## src/rtl/proc_gen.sv

```systemverilog
// proc_gen: multi-cycle processor with eight registers, A/G pair and shared bus.
// Instructions arrive on DIN under a Run/Done handshake; step FSM T0..T3.
module proc_gen #(
   parameter int N = 16
) (
   input  logic         Clock,
   input  logic         Reset,
   input  logic         Run,
   input  logic [N-1:0] DIN,
   output logic         Done,
   output logic [N-1:0] BusWires,
   output logic         Zflag
);

   typedef enum logic [1:0] {
      T0 = 2'd0,
      T1 = 2'd1,
      T2 = 2'd2,
      T3 = 2'd3
   } step_t;

   localparam logic [2:0] OP_MV   = 3'b000;
   localparam logic [2:0] OP_MVI  = 3'b001;
   localparam logic [2:0] OP_ADD  = 3'b010;
   localparam logic [2:0] OP_SUB  = 3'b011;
   localparam logic [2:0] OP_AND  = 3'b100;
   localparam logic [2:0] OP_OR   = 3'b101;
   localparam logic [2:0] OP_MVNZ = 3'b110;

   step_t        step;
   step_t        step_nxt;
   logic [8:0]   ir;
   logic [N-1:0] r [8];
   logic [N-1:0] a;
   logic [N-1:0] g;
   logic [N-1:0] alu;

   logic [2:0]   op;
   logic [7:0]   rx;
   logic [7:0]   ry;
   logic         is_alu;

   logic         ir_in;
   logic [7:0]   r_out;
   logic [7:0]   r_in;
   logic         g_out;
   logic         din_out;
   logic         a_in;
   logic         g_in;

   assign op     = ir[8:6];
   assign rx     = 8'(1) << ir[5:3];
   assign ry     = 8'(1) << ir[2:0];
   assign is_alu = (op == OP_ADD) || (op == OP_SUB) ||
                   (op == OP_AND) || (op == OP_OR);

   // Step register; reset forces T0 even mid-instruction
   always_ff @(posedge Clock) begin
      if (Reset)
         step <= T0;
      else
         step <= step_nxt;
   end

   // Next step: T0 waits for Run, T1 ends on Done, else run to T3
   always_comb begin
      step_nxt = step;
      case (step)
         T0: step_nxt = Run ? T1 : T0;
         T1: step_nxt = Done ? T0 : T2;
         T2: step_nxt = T3;
         T3: step_nxt = T0;
         default: step_nxt = T0;
      endcase
   end

   // Control signals decoded from step and IR opcode
   always_comb begin
      ir_in   = 1'b0;
      r_out   = '0;
      r_in    = '0;
      g_out   = 1'b0;
      din_out = 1'b0;
      a_in    = 1'b0;
      g_in    = 1'b0;
      Done    = 1'b0;
      case (step)
         T0: ir_in = Run;
         T1: begin
            if (is_alu) begin
               r_out = rx;
               a_in  = 1'b1;
            end else begin
               Done = 1'b1;
               case (op)
                  OP_MV: begin
                     r_out = ry;
                     r_in  = rx;
                  end
                  OP_MVI: begin
                     din_out = 1'b1;
                     r_in    = rx;
                  end
                  OP_MVNZ: begin
                     if (!Zflag) begin
                        r_out = ry;
                        r_in  = rx;
                     end
                  end
                  default: ;
               endcase
            end
         end
         T2: begin
            if (is_alu) begin
               r_out = ry;
               g_in  = 1'b1;
            end
         end
         T3: begin
            if (is_alu) begin
               g_out = 1'b1;
               r_in  = rx;
               Done  = 1'b1;
            end
         end
         default: ;
      endcase
   end

   // Shared bus: one source at most, zero when idle
   always_comb begin
      BusWires = '0;
      for (int i = 0; i < 8; i++)
         if (r_out[i]) BusWires = r[i];
      if (g_out)   BusWires = g;
      if (din_out) BusWires = DIN;
   end

   // ALU: wraps modulo 2^N, carry and borrow dropped
   always_comb begin
      case (op)
         OP_ADD:  alu = a + BusWires;
         OP_SUB:  alu = a - BusWires;
         OP_AND:  alu = a & BusWires;
         OP_OR:   alu = a | BusWires;
         default: alu = '0;
      endcase
   end

   // Datapath registers; reset wins over any pending write
   always_ff @(posedge Clock) begin
      if (Reset) begin
         ir    <= '0;
         a     <= '0;
         g     <= '0;
         Zflag <= 1'b0;
         for (int i = 0; i < 8; i++)
            r[i] <= '0;
      end else begin
         if (ir_in) ir <= DIN[8:0];
         if (a_in)  a  <= BusWires;
         if (g_in) begin
            g     <= alu;
            Zflag <= (alu == '0);
         end
         for (int i = 0; i < 8; i++)
            if (r_in[i]) r[i] <= BusWires;
      end
   end

endmodule

```

## config.mk

```make
export PLATFORM = asap7
export DESIGN_NAME = proc_gen
export DESIGN_NICKNAME = d
export VERILOG_FILES = /design/src/rtl/proc_gen.sv
export SDC_FILE = /design/constraint.sdc
export NUM_CORES = 1
export LEC_CHECK = 0
export ABC_AREA = 1
export ABC_CLOCK_PERIOD_IN_PS = 740
export BUFFER_PORTS_ARGS = -buffer_cell BUFx2_ASAP7_75t_R
export CORE_AREA = 0.5 0.5 18.9 19.1
export CORNER = TC
export DETAILED_ROUTE_END_ITERATION = 8
export DIE_AREA = 0 0 19.4 19.6
export PLACE_DENSITY = 0.74
export SLEW_MARGIN = 10
export SYNTH_ARGS = -nofsm -noshare
export SYNTH_HDL_FRONTEND = slang
export SYNTH_SLANG_ARGS = --single-unit
```

## constraint.sdc

```tcl
# times in ps, capacitances in fF
create_clock -name Clock -period 740 [get_ports Clock]
set_input_delay 0 -clock Clock [delete_from_list [all_inputs] [get_ports Clock]]
set_output_delay 0 -clock Clock [all_outputs]
set_load 5 [all_outputs]
```

# Word level (Yosys, flattened, before mapping)
# Memories as Yosys holds them, arrays and structs flattened.
# Index checks and enable logic that the tools add are counted.
[word_totals]
ff_bits = 44
mem_bits_rw = 128
in_bits = 19
output_inout_bits = 18
elab_cells = 104
mem_count = 1
[memory_table]
columns = ["name", "depth", "width", "rd", "rd_ports_with_merged_regs", "wr", "line_no", "source"]
rows = [
  ["r", 8, 16, 8, 0, 8, "33", "logic [N-1:0] r [8];"],
]
[classes]
addsub = 2
n_eq_ne = 9
shift = 2
muxes = 68
bitwise = 10
reduce_logical = 7
[ops]
columns = ["cell", "n"]
rows = [
  ["$mux 16", 18],
  ["$pmux 16 s4", 1],
  ["$pmux 8 s2", 4],
  ["$mux 8", 6],
  ["$mux 1", 36],
  ["$add 16x16->16", 1],
  ["$and 16x16->16", 1],
  ["$logic_not 16->1", 1],
  ["$or 16x16->16", 1],
  ["$shl 1x3->8 const A", 2],
  ["$sub 16x16->16", 1],
  ["$eq 3x3->1 const B", 3],
  ["$or 1x1->1", 8],
  ["$pmux 2 s4", 1],
  ["$eq 3x2->1 const B", 2],
  ["$eq 2x2->1 const B", 2],
  ["$eq 3x1->1 const B", 1],
  ["$logic_not 3->1", 1],
  ["$logic_or 1x1->1", 3],
  ["$eq 2x1->1 const B", 1],
  ["$logic_not 2->1", 1],
  ["$mux 2", 1],
  ["$pmux 1 s2", 1],
  ["$reduce_or 2->1", 1],
]

# Depth between registers and ports, before layout
# Gate-level depths: netlist (run 1).
[logic_depth]
depth_word = 19
ltp_mapped = 30
depth_no_buf = 29

# Worst setup path before layout (run 1)
# OpenSTA, ideal clock, no wires.
[synth_timing]
kind = "reg-to-reg"
start = "register ir[7]"
end = "register Zflag"
setup_ps = 7.0
t_arrival_ps = 707.1
path_slack_ps = 25.8
stages_incl_launch_ff = 28
path_cell_list = "DFFHQNx1 -> XOR2x2 -> NAND2x2 -> BUFx12f -> OAI22x1 -> OAI21x1 -> NAND3x2 -> INVx1 -> NAND2x1 -> BUFx2 -> NAND2x1 -> XOR2x2 -> FAx1 -> INVx1 -> FAx1 -> OA22x2 -> INVx1 -> NOR2x1 -> NAND2x1 -> NOR2x1 -> NAND2x1 -> NOR2x1 -> NAND2x1 -> NOR2x1 -> NAND3x1 -> NOR3x1 -> NAND3x1 -> AOI21x1"
[synth_via]
elab_chain_cells = 19
elab_cells_between_ends = 36
cone_classes = "add/sub (2); eq/ne (6); mux (21); bitwise (2); reduce/logical (5)"
[synth_rtl]
columns = ["element", "line_no", "source"]
rows = [
  ["start, declared", "32", "logic [8:0] ir;"],
  ["start signal, assigned", "161", "if (ir_in) ir <= DIN[8:0];"],
  ["$eq 3x2->1", "54", "assign is_alu = (op == OP_ADD) || (op == OP_SUB) ||"],
  ["$logic_or 1x1->1 (2 in a row)", "54", ""],
  ["$logic_or 1x1->1", "55", "(op == OP_AND) || (op == OP_OR);"],
  ["$mux 8 (on tied branches)", "115, 90", ""],
  ["$pmux 8 s2", "87", "case (step)"],
  ["$mux 16 (8 in a row)", "135", "if (r_out[i]) BusWires = r[i];"],
  ["$mux 16", "136", "if (g_out) BusWires = g;"],
  ["$mux 16 *", "137", "if (din_out) BusWires = DIN;"],
  ["net BusWires[0]", "11", "output logic [N-1:0] BusWires,"],
  ["$sub 16x16->16, or another cell as far along", "144", "OP_SUB: alu = a - BusWires;"],
  ["$pmux 16 s4 *", "142", "case (op)"],
  ["$logic_not 16->1 *", "165", "Zflag <= (alu == '0);"],
  ["end signal, assigned", "165", ""],
  ["end, declared", "12", "output logic Zflag"],
]
# Mark *: on every way through the listed nets, which the timed path passes. The rest lies on a longest branch.
# A chain may end at the register's enable or synchronous reset.

# Worst setup path in the final report (run 1)
[layout_timing]
start = "register ir[8]"
end = "register Zflag"
[layout_via]
elab_chain_cells = 19
elab_cells_between_ends = 36
cone_classes = "add/sub (2); eq/ne (6); mux (21); bitwise (2); reduce/logical (5)"
[layout_rtl]
columns = ["element", "line_no"]
rows = [
  ["$eq 3x2->1", "54, 142"],
  ["$logic_or 1x1->1 (2 in a row)", "54"],
  ["$logic_or 1x1->1", "55"],
  ["$mux 8 (on tied branches)", "115, 90"],
  ["$pmux 8 s2", "87"],
  ["$mux 16 (8 in a row)", "135"],
  ["$mux 16", "136"],
  ["$mux 16", "137"],
  ["$sub 16x16->16, or another cell as far along", "144"],
  ["$pmux 16 s4", "142"],
  ["$logic_not 16->1", "165"],
]
# Several ways; a longest one is shown, not always the timed one.

==> summary.md, run 1 <==
| Metric | Value |
|---|---|
| Non-Filler Cell Area, Final | ~180 µm² |
| Final worst-path cycle share | between 90% and 100% |
| Chip width | between 15 and 20 µm |
| Global route overflow | 0 |
| Worst path buffer plus inverter count | 1 |
| Post-synth ARST share | 0% |
| Most common library cells after synthesis | 227 x INVx1, 181 x NAND2x1, 172 x DFFHQNx1, 129 x NOR2x1, 98 x OAI21x1 |
| Clock-pin slew on the worst setup and hold paths | about 18 ps |
| Largest net degree at the start of global routing | about 50 |
| Synth Net Count | roughly 1400 |
| Max Fclk | around 1400 MHz |
| Data arrival time of the worst path | 785 ps |
| Final Setup Violations | 0 |
| RSZ-0062 raised after global routing | false |
| Clk buf depth | 2 |
| Routed vias/inst | 7.70 |
| Number of buffers created by CTS | 17 |
| Top FF cell, synth | DFFHQNx1 |
| Final net count | approximately 1500 |
| Layout area overhead | 7.56% |
| Clk_skew | just over 7 ps |
| Synth area leader | DFFHQNx1 |
| Max-slew headroom | between 40% and 50% |
| Post-synth top area share | 30.0% |
| Core box area | around 340 µm² |
| Final GP Congestion | 0.583 |
| Tmin final | around 700 ps |
| Pwr Density | 4020 nW/µm² |
| Dpl cell area | 171 µm² |
| Pins Over Slew Limit | 0 |
| M3 wire len | approximately 2 mm |
| Highest routed layer | M5 |
| Htree depth | 4 |
| Routed Antenna Nets | 0 |
| Antenna diodes | 0 |
| Critical path's slowest cell | DFFHQNx2 |
| Worst slew pin tran | 173 ps |
| Startpoint type of the worst setup path | flop |
| Critical path cell sequence | XNOR2x2, NOR2x2, NAND2x1, NAND3x2, BUFx3, NAND2x1, NAND3x1, NOR3x2, NAND2x2, NOR2x2, AOI21x1, NOR2x1, NOR2x1, OAI21x1, NAND2x2, NOR2x1, NAND2x1, NOR3x1, NOR2x1, AND2x2, OAI21x1, NOR2x1, NAND3x1, AOI21x1 |
| Post-Syn Instances | between 1000 and 1500 |
| Starting density of the core | 49.7% |
| Row Count | between 60 and 70 |
| Max-cap violations | 0 |
| Final hold vios | 0 |
| Slowest cell delay on critical path | roughly 73 ps |
| First-pass GRT wire length | approximately 6 mm |
| Final HPWL DP | ~3.0 mm |
| CP max FO | 9 |
| Area contributors post-synth | DFFHQNx1 30%, NAND2x1 9.5%, AO22x1 6.9%, OAI21x1 6.8%, NOR2x1 6.7% |
| Run status | completed |
| Netlist Area Pre-Place | approximately 170 µm² |
| Wire length on M2 | 1.52 mm |
| Overall routing resource usage | 13.0% |
| Vias | between 10000 and 15000 |
| Wire per inst | between 2 and 3 µm |
| Latest clock arrival within the worst-skew pair | about 89 ps |
| Die H | 19.6 µm |
| Syn avg cell area | around 0.12 µm² |
| Fin Hold WS | around 5.6 ps |
| Critical Path RT | roughly 810 ps |
| Die area | approximately 380 µm² |
| Seq/Total Area, Yosys | ~30% |
| CP top delay family | simple AND/OR/NAND/NOR gates |
| #FFs+latches synth | roughly 170 |
| Crit path kind | reg -> reg |
| CP endpoint kind | flop |
| Share of the core filled with cells | between 50% and 60% |
| Setup TNS | 0 ps |
| Static Leakage | about 170 nW |
| Synth cell types | 43 |
| Vias in the first global route | 10900 |
| DRT Pass-1 Iters | 4 |
| DRT iter0 DRCs | approximately 210 |
| Ys Warns | 1 |
| Root buf cell | BUFx4 |
| Clock Sinks | about 170 |
| I/O pins | 37 |
| CTS tree | built |
| Max VDD drop | ~0.0017 V |
| M4 WL | roughly 430 µm |
| Top-count cell post-synth | INVx1 |
| Share of layout cells above drive strength 1 | roughly 20% |
| Post-Route WL | between 4 and 5 mm |
| Hold crit path type | in -> reg |
| Most frequent CP cell | NOR2x1 |
| Post-route DRC violation count | 0 |
| IO Port Bufs | 36 |
## tightest hold or removal path: stages
cell,delay (ps)
BUFx2,15
BUFx2,17
BUFx2,17
INVx1,14
NAND2x1,10
OA211x2,32
## layer usage
layer  global-route usage [%]  vias to the layer above
M3                       26.9                      768
M1                          -                     4624
M5                       2.25                        0
M2                       31.0                     6711
M4                       2.60                       79
M7                          0                        -
M6                          0                        0
## area by class of cell
type / instances / area [µm²]
Multi-Input combinational cell: 905 / 101
Fill cell: 1752 / 157
Inverter: 241 / 10.9
Clock inverter: 9 / 1.90
Timing Repair Buffer: 98 / 7.71
Tap cell: 136 / 3.97
Clock buffer: 22 / 4.72
Sequential cell: 172 / 50.2
## path summary, 6_finish.rpt
kind	start	slack (ps)	end	cells past startpoint
max	ir[8]$_SDFFE_PP0P_	29	Zflag$_SDFFE_PP0P_	24
min	DIN[1]	6	ir[1]$_SDFFE_PP0P_	6
max reg2reg	ir[8]$_SDFFE_PP0P_	29	Zflag$_SDFFE_PP0P_	24
min reg2reg	r[1][50]$_DFFE_PP_	53	r[1][50]$_DFFE_PP_	1
## sequential cells by signal, summed over array words and instances (netlist names)
name / flops
Zflag: 1
a: 16
g: 16
ir: 9
r: 128
step: 2
## kinds of logic (layout without fill, tap and decap cells)
group,after synthesis,in the layout,share of synthesized area [%]
buffers and inverters,307,370,9.91
DFF,172,172,30.0
xor gates and xnor gates,16,16,1.53
AOI/OAI and AO/OA,427,427,29.8
and+or+nand+nor,456,456,28.3
adders and majority gates,6,6,0.557
## report_power, final
group,switching [mW],total (mW),internal (mW)
clock,0.119,0.262,0.143
sequential,0.00590,0.289,0.283
combinational,0.112,0.174,0.0616
total,0.237,0.724,0.487
## metrics by stage
step	power, mW	instances	setup slack [ps]
after floorplan	0.449	1384	25.8
after CTS	0.723	1576	14.0
after global routing	0.740	1583	2.76
after detailed placement	0.468	1523	19.7
final	0.724	1583	28.8
after global placement	0.466	1523	34.3
## cells in the final DEF, fill, tap and decap left out, types with 3 or more instances in the layout
cell,n
AND2x2,19
AND2x4,4
AND3x1,23
AO21x1,60
AO22x1,88
AOI21x1,89
AOI22x1,3
BUFx10,18
BUFx2,60
BUFx3,39
CKINVDCx6p67,3
DFFHQNx1,170
INVx1,225
INVx2,11
INVx3,6
MAJx2,4
NAND2x1,180
NAND2x2,19
NAND3x1,35
NAND3x2,4
NOR2x1,129
NOR2x2,10
NOR3x1,21
NOR3x2,3
OA211x2,22
OA21x2,37
OAI21x1,98
OAI22x1,23
OR3x1,3
XOR2x2,14
## timing repair
action / 4_1_cts / 5_1_grt
endpoints found under the hold margin: 21 / 1
setup endpoints to repair: 0 / 1
gates resized for setup: 0 / 4
setup buffers: 0 / 6
hold buffers: 22 / 1
No activity file was read; power rests on OpenSTA's default activity.
==> run 2: changes to the inputs <==
--- a/config.mk
+++ b/config.mk
@@ -8,11 +8,11 @@
 export ABC_AREA = 1
 export ABC_CLOCK_PERIOD_IN_PS = 740
 export BUFFER_PORTS_ARGS = -buffer_cell BUFx2_ASAP7_75t_R
-export CORE_AREA = 0.5 0.5 18.9 19.1
+export CORE_AREA = 0.5 0.5 18.1 18.3
 export CORNER = TC
 export DETAILED_ROUTE_END_ITERATION = 8
-export DIE_AREA = 0 0 19.4 19.6
-export PLACE_DENSITY = 0.74
+export DIE_AREA = 0 0 18.6 18.8
+export PLACE_DENSITY = 0.79
 export SLEW_MARGIN = 10
 export SYNTH_ARGS = -nofsm -noshare
 export SYNTH_HDL_FRONTEND = slang
==> summary.md, run 2 (same netlist as run 1, synthesis figures left out) <==
| Metric | Value |
|---|---|
| Run status | completed |
| Clock-pin slew on the worst setup and hold paths | 19 ps (about the same) |
| Final HPWL DP | 2.98 mm (+0.22%) |
| M4 WL | 472 µm (+8.8%) |
| RSZ-0062 raised after global routing | false |
| Antenna diodes | 0 (unchanged) |
| Pwr Density | 4060 nW/µm² (+0.90%) |
| Switching share of power | 34.4% (+1.7 points) |
| Final worst-path cycle share | 97.6% (+1.5 points) |
| Wire per inst | 2.59 µm (+2.0%) |
| Root buf cell | BUFx4 |
| Starting density of the core | 54.4% (+4.7 points) |
| Latest clock arrival within the worst-skew pair | 88 ps (about the same) |
| Share of layout cells above drive strength 1 | 19.6% (-0.42 points) |
| Placed cells | 1515 (-0.53%) |
| Wire length on M2 | 1.45 mm (-4.7%) |
| Clk_skew | 6.90 ps (-0.311 ps) |
| Layout area overhead | 7.85% |
| Core box area | 308 µm² (-8.6%) |
| CP endpoint kind | flop |
| Setup TNS | 0 ps (unchanged) |
| DRT iter0 DRCs | 229 (+8.0%) |
| Final cell count without fillers | 1572 (-0.69%) |
| CP max FO | 13 (+4) |
| Overall routing resource usage | 14.4% (+1.4 points) |
| Largest net degree at the start of global routing | 50 (-2.0%) |
| Max-cap violations | 0 (unchanged) |
| Chip width | 18.6 µm (-4.1%) |
| Die area | 350 µm² (-8.0%) |
| Htree depth | 4 (unchanged) |
| IO Port Bufs | 36 (unchanged) |
| Most frequent cells in the layout | 226 x INVx1, 181 x NAND2x1, 170 x DFFHQNx1 |
| First-pass GRT wire length | 6.13 mm (+0.46%) |
| Max-slew headroom | 48.9% (+2.8 points) |
| Clk buf depth | 2 (unchanged) |
| Max VDD drop | 0.00204 V (+22%) |
| Commonest non-fill, non-tap cell in the layout | INVx1 |
| Pins Over Slew Limit | 0 (unchanged) |
| Sw Pwr | 0.252 mW (+6.5%) |
| Critical Path RT | 819 ps (+6 ps) |
| Static Leakage | 164 nW (-0.53%) |
| Number of buffers created by CTS | 17 (unchanged) |
| DRT Pass-1 Iters | 6 (+2) |
| Max Fclk | 1380 MHz (-1.5%) |
| Final net count | 1450 (-0.41%) |
| Final Setup Violations | 0 (unchanged) |
| Clock network power share | 37.1% (+1.0 points) |
| Post-route DRC violation count | 0 (unchanged) |
| Comb power frac | 23.5% (-0.5 points) |
| Biggest regs | r x128, a x16, g x16 |
| Vias in the first global route | 11100 (+1.4%) |
| Final hold vios | 0 (unchanged) |
| Top reg by flops | r |
| I/O pins | 37 (unchanged) |
| Routed Antenna Nets | 0 (unchanged) |
| Row Count | 65 (-4.4%) |
| Tmin final | 722 ps (+11.0 ps) |
| Global route overflow | 0 (unchanged) |
| Data arrival time of the worst path | 801 ps (+17 ps) |
| Sequential share of power | 39.4% (-0.5 points) |
| Filler cells | 1487 (-15%) |
| Final GP Congestion | 0.618 (+6.0%) |
| Vias | 12300 (+1.3%) |
| Crit path kind | reg -> reg |
| CTS tree | built |
| Startpoint type of the worst setup path | flop |
| Largest register FFs | 128 (unchanged) |
| Pint | 0.480 mW (-1.4%) |
| Hold crit path type | in -> reg |
| Total Power | 0.733 mW (+1.2%) |
| Worst slew pin tran | 164 ps (-8.99 ps) |
| Die H | 18.8 µm (-4.1%) |
| M3 wire len | 2.09 mm (+5.2%) |
| Post-Route WL | 4.06 mm (+1.3%) |
| Clock Sinks | 172 (unchanged) |
| Routed vias/inst | 7.85 (+2.0%) |
-- run 2: layout make-up --
| type | instances | area [µm²] | share of cell area, % |
|---|---|---|---|
| clock buffers | 19 | 4.24 | 2.35 |
| inverters | 241 | 10.8 | 6.01 |
| repair buffers | 92 | 7.20 | 3.99 |
| well taps | 130 | 3.79 | 2.10 |
| multi-input cells | 905 | 101 | 55.8 |
| clock inverters | 13 | 3.62 | 2.00 |
| flip-flops and latches | 172 | 50.2 | 27.8 |
-- run 2: worst max-delay path: stages, from the launching register on --
cell,delay [ps]
DFFHQNx1,70
INVx2,19
NAND2x2,26
INVx2,32
NAND2x1,40
NOR2x1,23
NOR2x1,30
NAND2x2,38
AOI21x1,21
NAND2x1,14
NOR3x1,38
INVx1,64
OAI21x1,43
XOR2x2,39
XOR2x2,42
NOR2x1,19
AOI21x1,25
OR2x2,26
AOI21x1,17
NAND3x1,27
NOR3x1,19
NAND3x1,18
AOI21x1,11
-- run 2: what timing repair did --
action,CTS,global route
setup endpoints to repair,0,1
hold endpoints to repair,20,0
hold buffers,24,0
resized for setup,0,3
setup buffers,0,1
-- run 2: worst paths after layout --
| kind | from | endpoint | slack, ps | cells past startpoint |
|---|---|---|---|---|
| min | DIN[6] | ir[6]$_SDFFE_PP0P_ | 3 | 6 |
| max | step[0]$_SDFF_PP0_ | Zflag$_SDFFE_PP0P_ | 18 | 22 |
| min reg2reg | r[0][20]$_SDFFCE_PN0P_ | r[0][20]$_SDFFCE_PN0P_ | 53 | 1 |
| max reg2reg | step[0]$_SDFF_PP0_ | Zflag$_SDFFE_PP0P_ | 18 | 22 |
-- run 2: per-layer routing --
metal	vias to the layer above	GRT usage (%)	part of all wire, %
M7	-	0	0
M3	884	31.2	51
M1	4613	-	-
M5	0	1.96	1.3
M2	6778	33.8	36
M6	0	0	0
M4	69	2.51	12
-- run 2: power by group through the flow --
| stage | registers [mW] | logic, mW | clock network (mW) |
|---|---|---|---|
| global placement | 0.299 | 0.166 | 0 |
| finish | 0.289 | 0.172 | 0.271 |
| CTS | 0.289 | 0.171 | 0.271 |
| detailed placement | 0.299 | 0.167 | 0 |
| global route | 0.289 | 0.179 | 0.278 |
| floorplan | 0.297 | 0.152 | 0 |
-- run 2: stage by stage --
stage	worst slack [ps]	utilization (%)	hold WS [ps]	cell area [µm²]
4_1_cts	22.8	58.6	1.75	180
3_5_place_dp	28.4	55.5	52.8	171
6_report	17.9	58.6	2.79	181
2_1_floorplan	25.8	-	39.4	167
5_1_grt	2.16	58.6	0.549	181
3_3_place_gp	41.1	55.5	52.6	171
==> run 3: changes to the inputs <==
--- a/config.mk
+++ b/config.mk
@@ -8,11 +8,11 @@
 export ABC_AREA = 1
 export ABC_CLOCK_PERIOD_IN_PS = 740
 export BUFFER_PORTS_ARGS = -buffer_cell BUFx2_ASAP7_75t_R
-export CORE_AREA = 0.5 0.5 18.1 18.3
+export CORE_AREA = 0.5 0.5 21.1 21.3
 export CORNER = TC
 export DETAILED_ROUTE_END_ITERATION = 8
-export DIE_AREA = 0 0 18.6 18.8
-export PLACE_DENSITY = 0.79
+export DIE_AREA = 0 0 21.6 21.8
+export PLACE_DENSITY = 0.63
 export SLEW_MARGIN = 10
 export SYNTH_ARGS = -nofsm -noshare
 export SYNTH_HDL_FRONTEND = slang
==> summary.md, run 3 (same netlist as run 1, synthesis figures left out) <==
| Metric | Value |
|---|---|
| Run status | completed |
| Crit path kind | reg -> reg |
| Most frequent cells in the layout | 226 x INVx1, 181 x NAND2x1, 171 x DFFHQNx1 |
| First-pass GRT wire length | 6.28 mm (+2.4%) |
| Startpoint type of the worst setup path | flop |
| DRT iter0 DRCs | 212 (-7.4%) |
| Starting density of the core | 39.8% (-15 points) |
| Die H | 21.8 µm (+16%) |
| I/O pins | 37 (unchanged) |
| Biggest regs | r x128, a x16, g x16 |
| Root buf cell | BUFx4 |
| Critical Path RT | 821 ps (about the same) |
| Max-cap violations | 0 (unchanged) |
| Worst hold endpoint | g[9]$_SDFFE_PP0P_ |
| Die area | 471 µm² (+35%) |
| Post-Route WL | 4.26 mm (+4.8%) |
| RSZ-0062 raised after global routing | false |
| Most frequent CP cell | NAND2x1 |
| Top reg by flops | r |
| Largest register FFs | 128 (unchanged) |
| Clk buf depth | 2 (unchanged) |
| Antenna diodes | 0 (unchanged) |
| Clk_skew | 8.06 ps (+1.16 ps) |
| Vias in the first global route | 10600 (-4.4%) |
| Latest clock arrival within the worst-skew pair | 89 ps (about the same) |
| Worst Min Path Start | Reset |
| Routed vias/inst | 7.58 (-3.5%) |
| Worst slew pin tran | 174 ps (+10.1 ps) |
| Chip width | 21.6 µm (+16%) |
| R2R cell count | 26 (+18%) |
| IO Port Bufs | 36 (unchanged) |
| Placed cells | 1539 (+1.6%) |
| Final cell count without fillers | 1602 (+1.9%) |
| Row Count | 76 (+17%) |
| Final hold vios | 0 (unchanged) |
| Routed Antenna Nets | 0 (unchanged) |
| Reg-to-reg setup timing slack | 23 ps (+5 ps) |
| Critical path's slowest cell | DFFHQNx1 |
| Data arrival time of the worst path | 798 ps (-3 ps) |
| Clock-pin slew on the worst setup and hold paths | 19 ps (about the same) |
| Number of buffers created by CTS | 17 (unchanged) |
| Commonest non-fill, non-tap cell in the layout | INVx1 |
| Static Leakage | 165 nW (+0.48%) |
| Clock Sinks | 172 (unchanged) |
| Vias | 12100 (-1.6%) |
| Max Fclk | 1390 MHz (+0.66%) |
| Final Setup Violations | 0 (unchanged) |
| Core box area | 421 µm² (+37%) |
| Reg2Reg Launch Point | ir[7]$_SDFFE_PP0P_ |
| Reg2reg end | Zflag$_SDFFE_PP0P_ |
| Final GP Congestion | 0.591 (-4.4%) |
| Share of layout cells above drive strength 1 | 19.9% (+0.37 points) |
| Post-route DRC violation count | 0 (unchanged) |
| Final worst-path cycle share | 96.9% (-0.64 points) |
| CTS tree | built |
| Dpl cell area | 172 µm² (+0.51%) |
| Worst path buffer plus inverter count | 4 (+1) |
| Overall routing resource usage | 11.0% (-3.4 points) |
| Wire per inst | 2.66 µm (+2.9%) |
| DRT Pass-1 Iters | 4 (-2) |
| Pins Over Slew Limit | 0 (unchanged) |
| Hold crit path type | in -> reg |
| Tmin final | 717 ps (-4.72 ps) |
| Htree depth | 4 (unchanged) |
| Largest net degree at the start of global routing | 50 (unchanged) |
| Hold path cells | 4 (-2) |
| Final net count | 1458 (+0.55%) |
| Setup TNS | 0 ps (unchanged) |
| Layout area overhead | 7.96% |
| Pwr Density | 4000 nW/µm² (-1.4%) |
| Max-slew headroom | 45.7% (-3.1 points) |
| CP max FO | 11 (-2) |
| Non-Filler Cell Area, Final | 181 µm² (+0.10%) |
| Slowest cell delay on critical path | 74 ps (+4 ps) |
| Global route overflow | 0 (unchanged) |
| Max VDD drop | 0.00144 V (-29%) |
| CP endpoint kind | flop |
| Final HPWL DP | 3.13 mm (+5.0%) |
| CP top delay family | simple AND/OR/NAND/NOR gates |
-- run 3: changes by cell type in the layout (fill, tap and decap cells not counted), moves of 2 or more --
cell	previous run	this run
BUFx10	16	19
CKINVDCx8	5	0
BUFx2	60	63
BUFx3	31	36
INVx8	0	2
CKINVDCx5p33	1	3
-- run 3: area by class of cell --
| type | instances | area, µm² |
|---|---|---|
| clock buffer | 21 | 4.42 |
| clock inverter | 11 | 2.32 |
| fill | 2071 | 240 |
| inverter | 241 | 10.8 |
| multi-input combinational | 905 | 101 |
| sequential | 172 | 50.2 |
| tap | 152 | 4.43 |
| timing repair buffer | 100 | 7.89 |
-- run 3: worst max path at each step --
stage | slack, ps | cells past startpoint | endpoint | start
4_1_cts | 21 | 26 | Zflag$_SDFFE_PP0P_ | ir[8]$_SDFFE_PP0P_
5_1_grt | 1 | 24 | Zflag$_SDFFE_PP0P_ | ir[7]$_SDFFE_PP0P_
3_3_place_gp | 35 | 26 | Zflag$_SDFFE_PP0P_ | ir[8]$_SDFFE_PP0P_
6_report | 23 | 26 | Zflag$_SDFFE_PP0P_ | ir[7]$_SDFFE_PP0P_
2_1_floorplan | 26 | 27 | Zflag$_SDFFE_PP0P_ | ir[7]$_SDFFE_PP0P_
3_5_place_dp | 28 | 26 | Zflag$_SDFFE_PP0P_ | ir[8]$_SDFFE_PP0P_
-- run 3: power breakdown --
part	internal, mW	switching (mW)
sequential	0.282	0.00651
clock	0.136	0.126
combinational	0.0612	0.111
-- run 3: repair_timing --
item                                    in CTS  in global routing
hold endpoints to repair                    20                  3
setup buffers                                0                  4
resized for setup                            0                  1
endpoints found under the setup margin       0                  1
hold buffers                                24                  3
-- run 3: per-stage QoR --
stage / power [mW] / hold WS (ps) / setup slack (ps) / utilization, %
3_5_place_dp: 0.468 / 52.6 / 27.9 / 40.8
5_1_grt: 0.740 / 0.232 / 1.08 / 42.9
6_report: 0.723 / 4.12 / 22.6 / 42.9
4_1_cts: 0.724 / 0.0211 / 21.0 / 42.8
3_3_place_gp: 0.468 / 52.9 / 35.5 / 40.8
2_1_floorplan: 0.449 / 39.4 / 25.8 / -
-- run 3: layer usage --
layer | track usage (%) | wire length [µm]
M7 | 0 | 0
M6 | 0 | 0
M5 | 1.35 | 52
M4 | 2.00 | 372
M3 | 22.6 | 2120
M2 | 27.6 | 1720
-- run 3: worst min-delay path: stages --
cell     delay [ps]
BUFx2            13
BUFx2            52
AO21x1           28
AOI21x1           8
